File: config.mk
export PLATFORM = asap7
export DESIGN_NAME = pulse_train_scheduler
export DESIGN_NICKNAME = d
export VERILOG_FILES = /design/src/rtl/pulse_sched_pkg.sv /design/src/rtl/pulse_train_scheduler_rr_arbiter.sv /design/src/rtl/pulse_train_scheduler.sv
export SDC_FILE = /design/constraint.sdc
export NUM_CORES = 1
export LEC_CHECK = 0
export BUFFER_PORTS_ARGS = -buffer_cell BUFx2_ASAP7_75t_R
export CAP_MARGIN = 0
export CORE_ASPECT_RATIO = 1.2
export CORE_MARGIN = 2
export CORE_UTILIZATION = 59
export CORNER = TC
export CTS_CLUSTER_SIZE = 25
export DETAILED_ROUTE_END_ITERATION = 6
export PLACE_DENSITY = 0.84
export SLEW_MARGIN = 5
export SYNTH_ARGS = -nofsm -noshare
export SYNTH_HDL_FRONTEND = slang
export SYNTH_SLANG_ARGS = --single-unit
File: constraint.sdc
# times in ps, capacitances in fF
create_clock -name clk -period 1026 [get_ports clk]
set_clock_uncertainty 20 [all_clocks]
set_input_delay 102.6 -clock clk [delete_from_list [all_inputs] [get_ports clk]]
set_output_delay 102.6 -clock clk [all_outputs]
set_load 1 [all_outputs]
File: src/rtl/pulse_sched_pkg.sv
// Shared types and helpers for the pulse train scheduler.
// Holds the FSM state encoding and the effective-period rule.
package pulse_sched_pkg;

  typedef enum logic [1:0] {
    IDLE = 2'd0,
    RUN  = 2'd1,
    DONE = 2'd2
  } state_e;

  // A zero period behaves like a period of one clock.
  function automatic int unsigned eff_period(
    input int unsigned ticks
  );
    return (ticks == 0) ? 1 : ticks;
  endfunction

endpackage

File: src/rtl/pulse_train_scheduler_rr_arbiter.sv
// Round-robin arbiter: searches req starting at ptr.
// Purely combinational; grant is valid only when any req is set.
module rr_arbiter #(
  parameter int M = 4
) (
  input  logic [M-1:0]         req,
  input  logic [$clog2(M)-1:0] ptr,
  output logic [M-1:0]         grant,
  output logic [$clog2(M)-1:0] grant_id
);

  localparam int W = $clog2(M);

  logic         found;
  logic [W-1:0] idx;

  always_comb begin
    grant    = '0;
    grant_id = '0;
    found    = 1'b0;
    idx      = '0;
    for (int k = 0; k < M; k++) begin
      idx = W'((int'(ptr) + k) % M);
      if (!found && req[idx]) begin
        found      = 1'b1;
        grant[idx] = 1'b1;
        grant_id   = idx;
      end
    end
  end

endmodule

File: src/rtl/pulse_train_scheduler.sv
// Shares one period timer among M requesters.
// Grants round-robin and runs each pulse train to completion.
module pulse_train_scheduler
  import pulse_sched_pkg::*;
#(
  parameter int N = 8,
  parameter int C = 8,
  parameter int M = 4
) (
  input  logic                 clk,
  input  logic                 rst,
  input  logic [M-1:0]         req,
  input  logic [M-1:0][N-1:0]  req_ticks,
  input  logic [M-1:0][C-1:0]  req_count,
  input  logic                 abort,
  output logic [M-1:0]         gnt,
  output logic                 busy,
  output logic                 out,
  output logic [$clog2(M)-1:0] out_id,
  output logic [M-1:0]         done
);

  localparam int W = $clog2(M);

  state_e       state;
  state_e       state_nx;
  logic [W-1:0] ptr;
  logic [W-1:0] ptr_nx;
  logic [N-1:0] ticks_q;
  logic [N-1:0] timer;
  logic [N-1:0] period;
  logic [C-1:0] cnt;
  logic [M-1:0] arb_gnt;
  logic [W-1:0] arb_id;
  logic [M-1:0] owner_oh;
  logic         any_req;
  logic         hit;

  rr_arbiter #(
    .M(M)
  ) u_arb (
    .req     (req),
    .ptr     (ptr),
    .grant   (arb_gnt),
    .grant_id(arb_id)
  );

  assign any_req  = |req;
  assign period   = N'(eff_period(32'(ticks_q)));
  assign owner_oh = {{(M-1){1'b0}}, 1'b1} << out_id;
  assign ptr_nx   = (arb_id == W'(M - 1)) ?
                    '0 : arb_id + 1'b1;

  // An abort in the hit cycle suppresses that pulse.
  assign hit = (state == RUN) && (cnt != '0) &&
               (timer == period - N'(1)) && !abort;

  always_comb begin
    state_nx = state;
    unique case (state)
      IDLE: if (any_req) state_nx = RUN;
      RUN: begin
        if (abort)
          state_nx = IDLE;
        else if (cnt == '0)
          state_nx = DONE;
      end
      DONE:    state_nx = IDLE;
      default: state_nx = IDLE;
    endcase
  end

  always_ff @(posedge clk or negedge rst) begin
    if (!rst) begin
      state   <= IDLE;
      ptr     <= '0;
      ticks_q <= '0;
      timer   <= '0;
      cnt     <= '0;
      gnt     <= '0;
      busy    <= 1'b0;
      out     <= 1'b0;
      out_id  <= '0;
      done    <= '0;
    end else begin
      state <= state_nx;
      busy  <= (state_nx != IDLE);
      gnt   <= '0;
      done  <= '0;
      out   <= hit;
      unique case (state)
        IDLE: begin
          if (any_req) begin
            ticks_q <= req_ticks[arb_id];
            cnt     <= req_count[arb_id];
            out_id  <= arb_id;
            ptr     <= ptr_nx;
            gnt     <= arb_gnt;
            timer   <= '0;
          end
        end
        RUN: begin
          if (hit) begin
            timer <= '0;
            cnt   <= cnt - 1'b1;
          end else if (cnt != '0) begin
            timer <= timer + 1'b1;
          end
          if (!abort && cnt == '0)
            done <= owner_oh;
        end
        default: begin
          timer <= '0;
        end
      endcase
    end
  end

endmodule

After elaboration in Yosys (flattened, before gate mapping)
Index checks and enable logic that the tools add are counted.

cells by class
  add/subtract/negate cells = 7
  multiply operators = 0
  divide/modulo/power cells = 0
  order comparisons = 9
  equality and inequality tests = 6
  shift operators = 1
  mux-type cells = 48
  bitwise operators = 3
  reduce and logical (&&, ||, !) cells = 25

operator list
  kind                                                               number
  2-to-1 mux 8 bit                                                   8
  binary-select mux 8 bit (select 2 bit)                             2
  2-to-1 mux 4 bit                                                   8
  one-hot mux 8 bit (2 select lines)                                 2
  logical NOT 8 bit                                                  2
  2-to-1 mux 2 bit                                                   8
  subtractor 8 x 1 -> 8 bit, second input constant                   2
  less-than comparator 2 x 3 -> 1 bit, second input constant         5
  OR 4 bit                                                           3
  logical AND 1 bit                                                  11
  2-to-1 mux 1 bit                                                   11
  adder 8 x 1 -> 8 bit, second input constant                        1
  binary-select mux 1 bit (select 2 bit)                             4
  demux 1 bit (select 2 bit)                                         4
  equality test 8 bit                                                1
  greater-or-equal comparator 2 x 1 -> 1 bit, second input constant  4
  nonzero test 8 bit                                                 1
  adder 2 x 1 -> 2 bit, second input constant                        2
  adder 2 bit, second input constant                                 2
  logical NOT 1 bit                                                  4
  != test 2 bit, second input constant                               2
  one-hot mux 2 bit (2 select lines)                                 1
  AND reduction 2 bit                                                2
  nonzero test 2 bit                                                 2
  7 further kinds                                                    7

storage, ports and cells
  flip-flop bits (word level) = 40
  bits in latches = 0
  memory bits (writable) = 0
  memory bits (read-only) = 0
  output and inout port bits = 12
  word-level logic and storage cells = 109
  memories kept = 0

Logic depth before layout (Yosys ltp)
Gate-level depths: netlist (run 1).

  depth after elaboration = 16
  gate-level depth with buffers = 10
  gate-level depth less buffers = 7

Modules after synthesis
Synthesis (run 1) repeated with hierarchy kept, for this count alone.

second synthesis, totals
  cells, all modules = 382
  area, all modules = 48.274 µm²

modules (own cells, without submodules)
  module                 instances  cells each  area an instance (µm²)  sequential area each (µm²)
  pulse_train_scheduler  1          354         45.111                  15.163
  rr_arbiter             1          28          3.164                   0.000

Least setup slack after synthesis (run 1)
OpenSTA, ideal clock, no wires.

  path kind = register to register
  start = reg cnt[0]
  end = reg timer[7]
  library setup time = 18.8 ps
  data arrival time = 329.1 ps
  required time = 987.2 ps
  path slack = 658.0 ps
  stages on the path, launching flop included = 8
  buffers on the path = 0
  period minus slack after synthesis = 368.0 ps
  cells stage by stage = DFFASRHQNx1 AND5x2 AND4x1 OR5x1 OR4x1 OR2x2 XOR2x2 AND2x2

between the ends
  word-level cells in the longest chain between the ends = 6
  elaborated cells on any way between the ends = 8

ends and longest elaborated chain
  what                                                                              line                                                       text
  start, declared                                                                   pulse_train_scheduler.sv:32                                logic [C-1:0] cnt;
  start signal, assigned                                                            pulse_train_scheduler.sv:95                                cnt <= req_count[arb_id];
  start signal, assigned                                                            pulse_train_scheduler.sv:105                               cnt <= cnt - 1'b1;
  nonzero test 8 bit *                                                              pulse_train_scheduler.sv:55, pulse_train_scheduler.sv:106
  logical AND 1 bit (2 in series)                                                   pulse_train_scheduler.sv:55                                assign hit = (state == RUN) && (cnt != '0) &&
  logical AND 1 bit                                                                 pulse_train_scheduler.sv:56                                (timer == period - N'(1)) && !abort;
  2-to-1 mux 8 bit / != test 3 x 2 -> 1 bit (equally long branches)                 --
  one-hot mux 8 bit (2 select lines) / AND reduction 2 bit (equally long branches)  --
  end signal, assigned                                                              pulse_train_scheduler.sv:107                               timer <= timer + 1'b1;
  end, declared                                                                     pulse_train_scheduler.sv:30                                logic [N-1:0] timer;

Every way passes the cells marked *; elsewhere a longest branch is shown, timed or not.
A chain may end at the register's enable or synchronous reset.

Worst setup path in the final report (run 1)
  start = reg state[0]
  end = reg cnt[1]

between the ends
  word-level cells in the longest chain between the ends = 6
  elaborated cells on any way between the ends = 10

ends and longest elaborated chain
  what                             line                                                      text
  start, declared                  pulse_train_scheduler.sv:25                               state_e state;
  start signal, assigned           pulse_train_scheduler.sv:86                               state <= state_nx;
  equality test 2 x 1 -> 1 bit     pulse_train_scheduler.sv:55, pulse_train_scheduler.sv:91
  logical AND 1 bit (2 in series)  pulse_train_scheduler.sv:55
  logical AND 1 bit                pulse_train_scheduler.sv:56
  != test 2 bit (no line)          --
  AND reduction 3 bit (no line)    --

Several ways; a longest one is shown, not always the timed one.

==> flow_metrics.env, run 1 <==
export IMPL_status="finished, final reports clean"
export IMPL_yosysUniqueCellTypes=38
export IMPL_cts_tree="done"
export IMPL_first_pass_iters=4
export IMPL_use_m3=0.150
export IMPL_cts_buffer_depth=2
export IMPL_final_setup_tns_ps=0
export IMPL_clkLatencyLatePin_ps=56
export IMPL_syn_area_sq_um=43.9
export IMPL_setup_viol=0
export IMPL_drv_cap=0
export IMPL_ys_ff_latch=40
export IMPL_pre_cts_slack_ps=512
export IMPL_fin_util=0.735
export IMPL_final_area_sq_um=52.5
export IMPL_relSlewSlack=0.404
export IMPL_synth_common_cells="40 x DFFASRHQNx1, 35 x AO21x1, 32 x INVx1, 24 x AND2x2, 20 x OA211x2"
export IMPL_required_ps=1040
export IMPL_hold_ws_ps=38.4
export IMPL_hp_class="in2reg"
export IMPL_dieArea_sq_um=160
export IMPL_diodes=0
export IMPL_drcViolationCount=0
export IMPL_vias_per_cell=7.01
export IMPL_coreArea_sq_um=71.4
export IMPL_ctsResizeCount=0
export IMPL_synth_most_common_cell="DFFASRHQNx1"
export IMPL_timing_fmax_mhz=2100
export IMPL_num_rows=34
export IMPL_multi_input_area_sq_um=25.5
export IMPL_tightest_slew_ps=191
export IMPL_slew_viol_final=0
export IMPL_drtAntennaViolNets=0
export IMPL_power_leakage_nw=34.7
export IMPL_ioPinCount=83
export IMPL_stdcell_count=498
export IMPL_grt_max_degree=41
export IMPL_use_m2=0.145
export IMPL_place_congestion=0.595
export IMPL_critPathLaunchType="flop"
export IMPL_ys_warnings_count=1
export IMPL_timing_final_crit_share=0.463
export IMPL_overflow=0
export IMPL_worstPathArrival_ps=489
export IMPL_drt_wl_total_um=999
export IMPL_power_density_nw_per_um2=5260
export IMPL_ff_latch_area_sq_um=15.2
export IMPL_vias=3490
export IMPL_grt_setup_unrepaired="false"
export IMPL_synth_top_cell_area_share=0.345
export IMPL_drt_iter0_drc=91
export IMPL_clkTransAtPathRegs_ps=40
export IMPL_cts_root_buf="BUFx2"
export IMPL_synth_cells=319
export IMPL_hold_viol_final=0
export IMPL_cp_max_fo=18
export IMPL_die_x_um=11.9
export IMPL_cts_setup_buffers=0
export IMPL_dp_hpwl_um=815
export IMPL_endpoint_kind="flop"
export IMPL_wl_per_cell_um=2.01
export IMPL_globalRoutem4Util=0.0545
export IMPL_drive_above_1_share=0.414
export IMPL_crit_type="reg2reg"
export IMPL_synth_comb_area_leader="compound AO/OA/AOI/OAI gates"
export IMPL_busiest_layer="M3"
export IMPL_hold_buffers=0
export IMPL_n_fill_cell=404
export IMPL_dp_cells=490
export IMPL_final_setup_worst_slack_ps=551
export IMPL_syn_to_final_growth_pct=19.4
export IMPL_postSynthAreaPerCell_sq_um=0.138
export IMPL_htree_levels=2
export IMPL_grt_usage=0.0760
export IMPL_seq_area_frac_synth=0.345
export IMPL_start_util=0.615
export IMPL_ys_async_sr_fraction=1.00
export IMPL_ys_top_cells_by_area="DFFASRHQNx1 35%, AO21x1 7.0%, OA211x2 5.3%"
export IMPL_cts_buffers=5
export IMPL_fin_nets=500
export IMPL_synth_top_area_cell="DFFASRHQNx1"
export IMPL_synthSimpleGateAreaFrac=0.208
export IMPL_synth_fa_ha_area_frac=0
export IMPL_die_h_um=13.5
export IMPL_port_buffer_count=82
export IMPL_grt_pass1_wl_mm=1.59
export IMPL_synthXorXnorAreaFrac=0.0587
export IMPL_cts_sinks=40
export IMPL_grt_pass1_vias=3236
export IMPL_synth_main_ff_cell="DFFASRHQNx1"
export IMPL_placed_cell_area_sq_um=51.7
export IMPL_fin_crit_ps=475
export IMPL_finalPower_mw=0.276
export IMPL_ir_drop_mv=1.20
export IMPL_synth_compound_area_frac=0.313
-- flip-flops by register name (all words and copies together) (netlist names) --
name and count:
cnt 8, ticks_q 8, timer 8, done 4, gnt 4, out_id 2
ptr 2, state 2, busy 1, out 1
-- layer usage --
layer / routed length (um) / share of wire / up-vias
M1: - / - / 1337
M2: 329 / 0.33 / 1868
M3: 478 / 0.48 / 237
M4: 149 / 0.15 / 46
M5: 41 / 0.041 / 2
M6: 0 / 0 / 0
M7: 0 / 0 / -
-- worst max-delay path, stage by stage (launching register included) --
cell and delay, ps:
DFFASRHQNx1 92, INVx1 41, NAND2x1 63, AOI211x1 45
AND5x1 51, AO21x1 82, OAI21x1 31, AOI22x1 20
-- cells by family (layout without fill, tap and decap cells) --
logic type / count (synthesis) / in the layout
other cells: 1 / 40
buf+inv: 50 / 122
xor+xnor: 16 / 16
compound gates: 117 / 117
simple gates: 95 / 95
flops: 40 / 40
-- cells in the final DEF, fill, tap and decap left out, drive strengths merged --
cell type	instances
AND2	24
AND3	19
AND4	6
AND5	5
AO21	35
AO22	10
AO221	2
AO222	7
AO32	1
AOI21	10
AOI211	8
AOI22	4
BUF	88
DFFASRHQN	40
INV	34
NAND2	9
NAND3	1
NOR2	9
NOR3	1
OA21	9
OA211	20
OAI21	11
OR2	6
OR3	11
OR4	3
OR5	1
TIEHI	40
XNOR2	7
XOR2	9
-- power breakdown --
group	total, mW	leakage, nW	switching (mW)	internal, mW
sequential	0.0859	6.54	0.0241	0.0618
clock	0.0260	0.827	0.0161	0.00993
combinational	0.164	27.3	0.0812	0.0829
total	0.276	34.7	0.121	0.155
-- worst paths after layout --
path	start	endpoint	depth (start not counted)	slack, ps
worst max register to register	state[0]$_DFF_PN0_	cnt[1]$_DFFE_PN0P_	7	551
max in group asynchronous	rst	gnt[3]$_DFF_PN0_	1	890
worst max-delay path	state[0]$_DFF_PN0_	cnt[1]$_DFFE_PN0P_	7	551
min in group asynchronous	rst	cnt[5]$_DFFE_PN0P_	1	51
worst min-delay path	abort	busy$_DFF_PN0_	2	38
worst min register to register	out_id[1]$_DFFE_PN0P_	done[1]$_DFF_PN0_	1	41
-- final cells by class --
| type | instances | area share |
|---|---|---|
| Multi-Input combinational cell | 228 | 0.485 |
| Sequential cell | 40 | 0.289 |
| Timing Repair Buffer | 82 | 0.114 |
| Tap cell | 68 | 0.0378 |
| Tie cell | 40 | 0.0334 |
| Inverter | 32 | 0.0267 |
| Clock buffer | 6 | 0.0108 |
| Clock inverter | 2 | 0.00306 |
Note: power is estimated with default switching activity, not from simulation.
==> run 2: changes to the inputs <==
CORE_UTILIZATION = 50   (was 59)
PLACE_DENSITY = 0.76   (was 0.84)
clock period = 410 ps   (was 1026 ps; I/O delays follow)
==> flow_metrics.env, run 2 (synthesis results as in run 1) <==
export IMPL_rrSetupSlack_ps=30
export IMPL_ctsResizeCount=0
export IMPL_diodes=0
export IMPL_wl_per_cell_um=1.99
export IMPL_hp_class="in2reg"
export IMPL_slew_viol_final=0
export IMPL_vias=3590
export IMPL_layout_commonest_cell="BUFx2"
export IMPL_clkTransAtPathRegs_ps=40
export IMPL_grt_setup_unrepaired="false"
export IMPL_overflow=0
export IMPL_cts_root_buf="BUFx2"
export IMPL_dp_hpwl_um=853
export IMPL_drv_cap=0
export IMPL_drt_wl_total_mm=1.03
export IMPL_fin_crit_ps=380
export IMPL_reg_top3="cnt (8), ticks_q (8), timer (8)"
export IMPL_die_h_um=14.3
export IMPL_hold_buffers=5
export IMPL_cts_tree="done"
export IMPL_critPathLaunchType="flop"
export IMPL_finalPower_mw=0.709
export IMPL_hold_viol_final=0
export IMPL_setup_viol=0
export IMPL_grt_usage=0.0686
export IMPL_drcViolationCount=0
export IMPL_cts_sinks=40
export IMPL_relSlewSlack=0.455
export IMPL_htree_levels=2
export IMPL_place_congestion=0.566
export IMPL_wl_m3_um=527
export IMPL_cp_max_fo=14
export IMPL_drt_iter0_drc=115
export IMPL_port_buffer_count=82
export IMPL_first_pass_iters=4
export IMPL_grt_pass1_vias=3357
export IMPL_power_density_nw_per_um2=13100
export IMPL_cts_buffers=5
export IMPL_grt_max_degree=41
export IMPL_tightest_slew_ps=175
export IMPL_coreArea_sq_um=84.7
export IMPL_num_rows=37
export IMPL_wirelength_m2_um=344
export IMPL_ff_latch_area_sq_um=15.2
export IMPL_start_util=0.519
export IMPL_ir_drop_mv=3.02
export IMPL_clkLatencyLatePin_ps=56
export IMPL_fin_nets=516
export IMPL_required_ps=440
export IMPL_die_x_um=12.6
export IMPL_power_leakage_nw=36.5
export IMPL_cts_buffer_depth=2
export IMPL_final_setup_tns_ps=0
export IMPL_route_m4_wl_um=116
export IMPL_grt_pass1_wl_mm=1.66
export IMPL_dieArea_sq_um=179
export IMPL_drtAntennaViolNets=0
export IMPL_timing_final_crit_share=0.926
export IMPL_timing_fmax_mhz=2630
export IMPL_final_cell_mix="93 x BUFx2, 40 x DFFASRHQNx1, 40 x TIEHIx1"
export IMPL_ioPinCount=83
export IMPL_multi_input_area_sq_um=25.5
export IMPL_vias_per_cell=6.90
export IMPL_cts_setup_buffers=0
export IMPL_drive_above_1_share=0.435
export IMPL_status="finished, final reports clean"
export IMPL_endpoint_kind="flop"
export IMPL_worstPathArrival_ps=409
export IMPL_syn_to_final_growth_pct=22.9
export IMPL_crit_type="reg2reg"
export IMPL_n_fill_cell=471
-- run 2: cell count changes in the layout (fill, tap and decap cells not counted), sizes merged --
cell / before / now
BUF: 88 / 105
INV: 34 / 33
-- run 2: per-stage QoR --
| stage | cell area (sq um) | instances | hold slack, ps | worst slack (ps) | utilization |
|---|---|---|---|---|---|
| final | 54.0 | 520 | 3.29 | 30.5 | 0.638 |
| after global routing | 54.0 | 520 | 0.333 | 17.5 | 0.638 |
| after CTS | 54.0 | 520 | 2.43 | 32.3 | 0.638 |
| after detailed placement | 52.9 | 507 | 46.8 | 41.2 | 0.625 |
| after global placement | 52.9 | 507 | 46.0 | 42.6 | 0.625 |
| after floorplan | 45.6 | 358 | -0.163 | 42.0 | - |
-- run 2: path summary, 6_finish.rpt --
path	from	end	cells past startpoint
max reg2reg	ptr[0]$_DFFE_PN0P_	cnt[0]$_DFFE_PN0P_	6
max	ptr[0]$_DFFE_PN0P_	cnt[0]$_DFFE_PN0P_	6
min in group asynchronous	rst	out$_DFF_PN0_	2
max in group asynchronous	rst	state[0]$_DFF_PN0_	2
min	abort	done[3]$_DFF_PN0_	4
min reg2reg	out_id[1]$_DFFE_PN0P_	done[0]$_DFF_PN0_	1
-- run 2: layout make-up --
type / count / share of cell area
multi-input combinational: 228 / 0.471
sequential: 40 / 0.281
tie: 40 / 0.0324
tap: 74 / 0.0400
clock inverter: 1 / 0.00135
inverter: 32 / 0.0259
timing repair buffer: 98 / 0.136
clock buffer: 7 / 0.0119
-- run 2: critical path: stages (launching register included) --
cell and delay (ps):
DFFASRHQNx1 84, AO21x1 59, OA21x2 56, NOR2x1 37, AO222x2 49, OR3x1 29, OA211x2 37
-- run 2: per-layer routing --
metal  up-vias  global-route usage  share of wire
M1        1369                   -              -
M2        1920               0.135           0.33
M3         243               0.142           0.51
M4          58              0.0353           0.11
M5           0              0.0209          0.044
M6           0                   0              0
M7           -                   0              0
-- run 2: where the power goes --
part | switching, mW | internal, mW
Combinational | 0.217 | 0.222
Clock | 0.0380 | 0.0260
Sequential | 0.0518 | 0.155
Total | 0.307 | 0.402
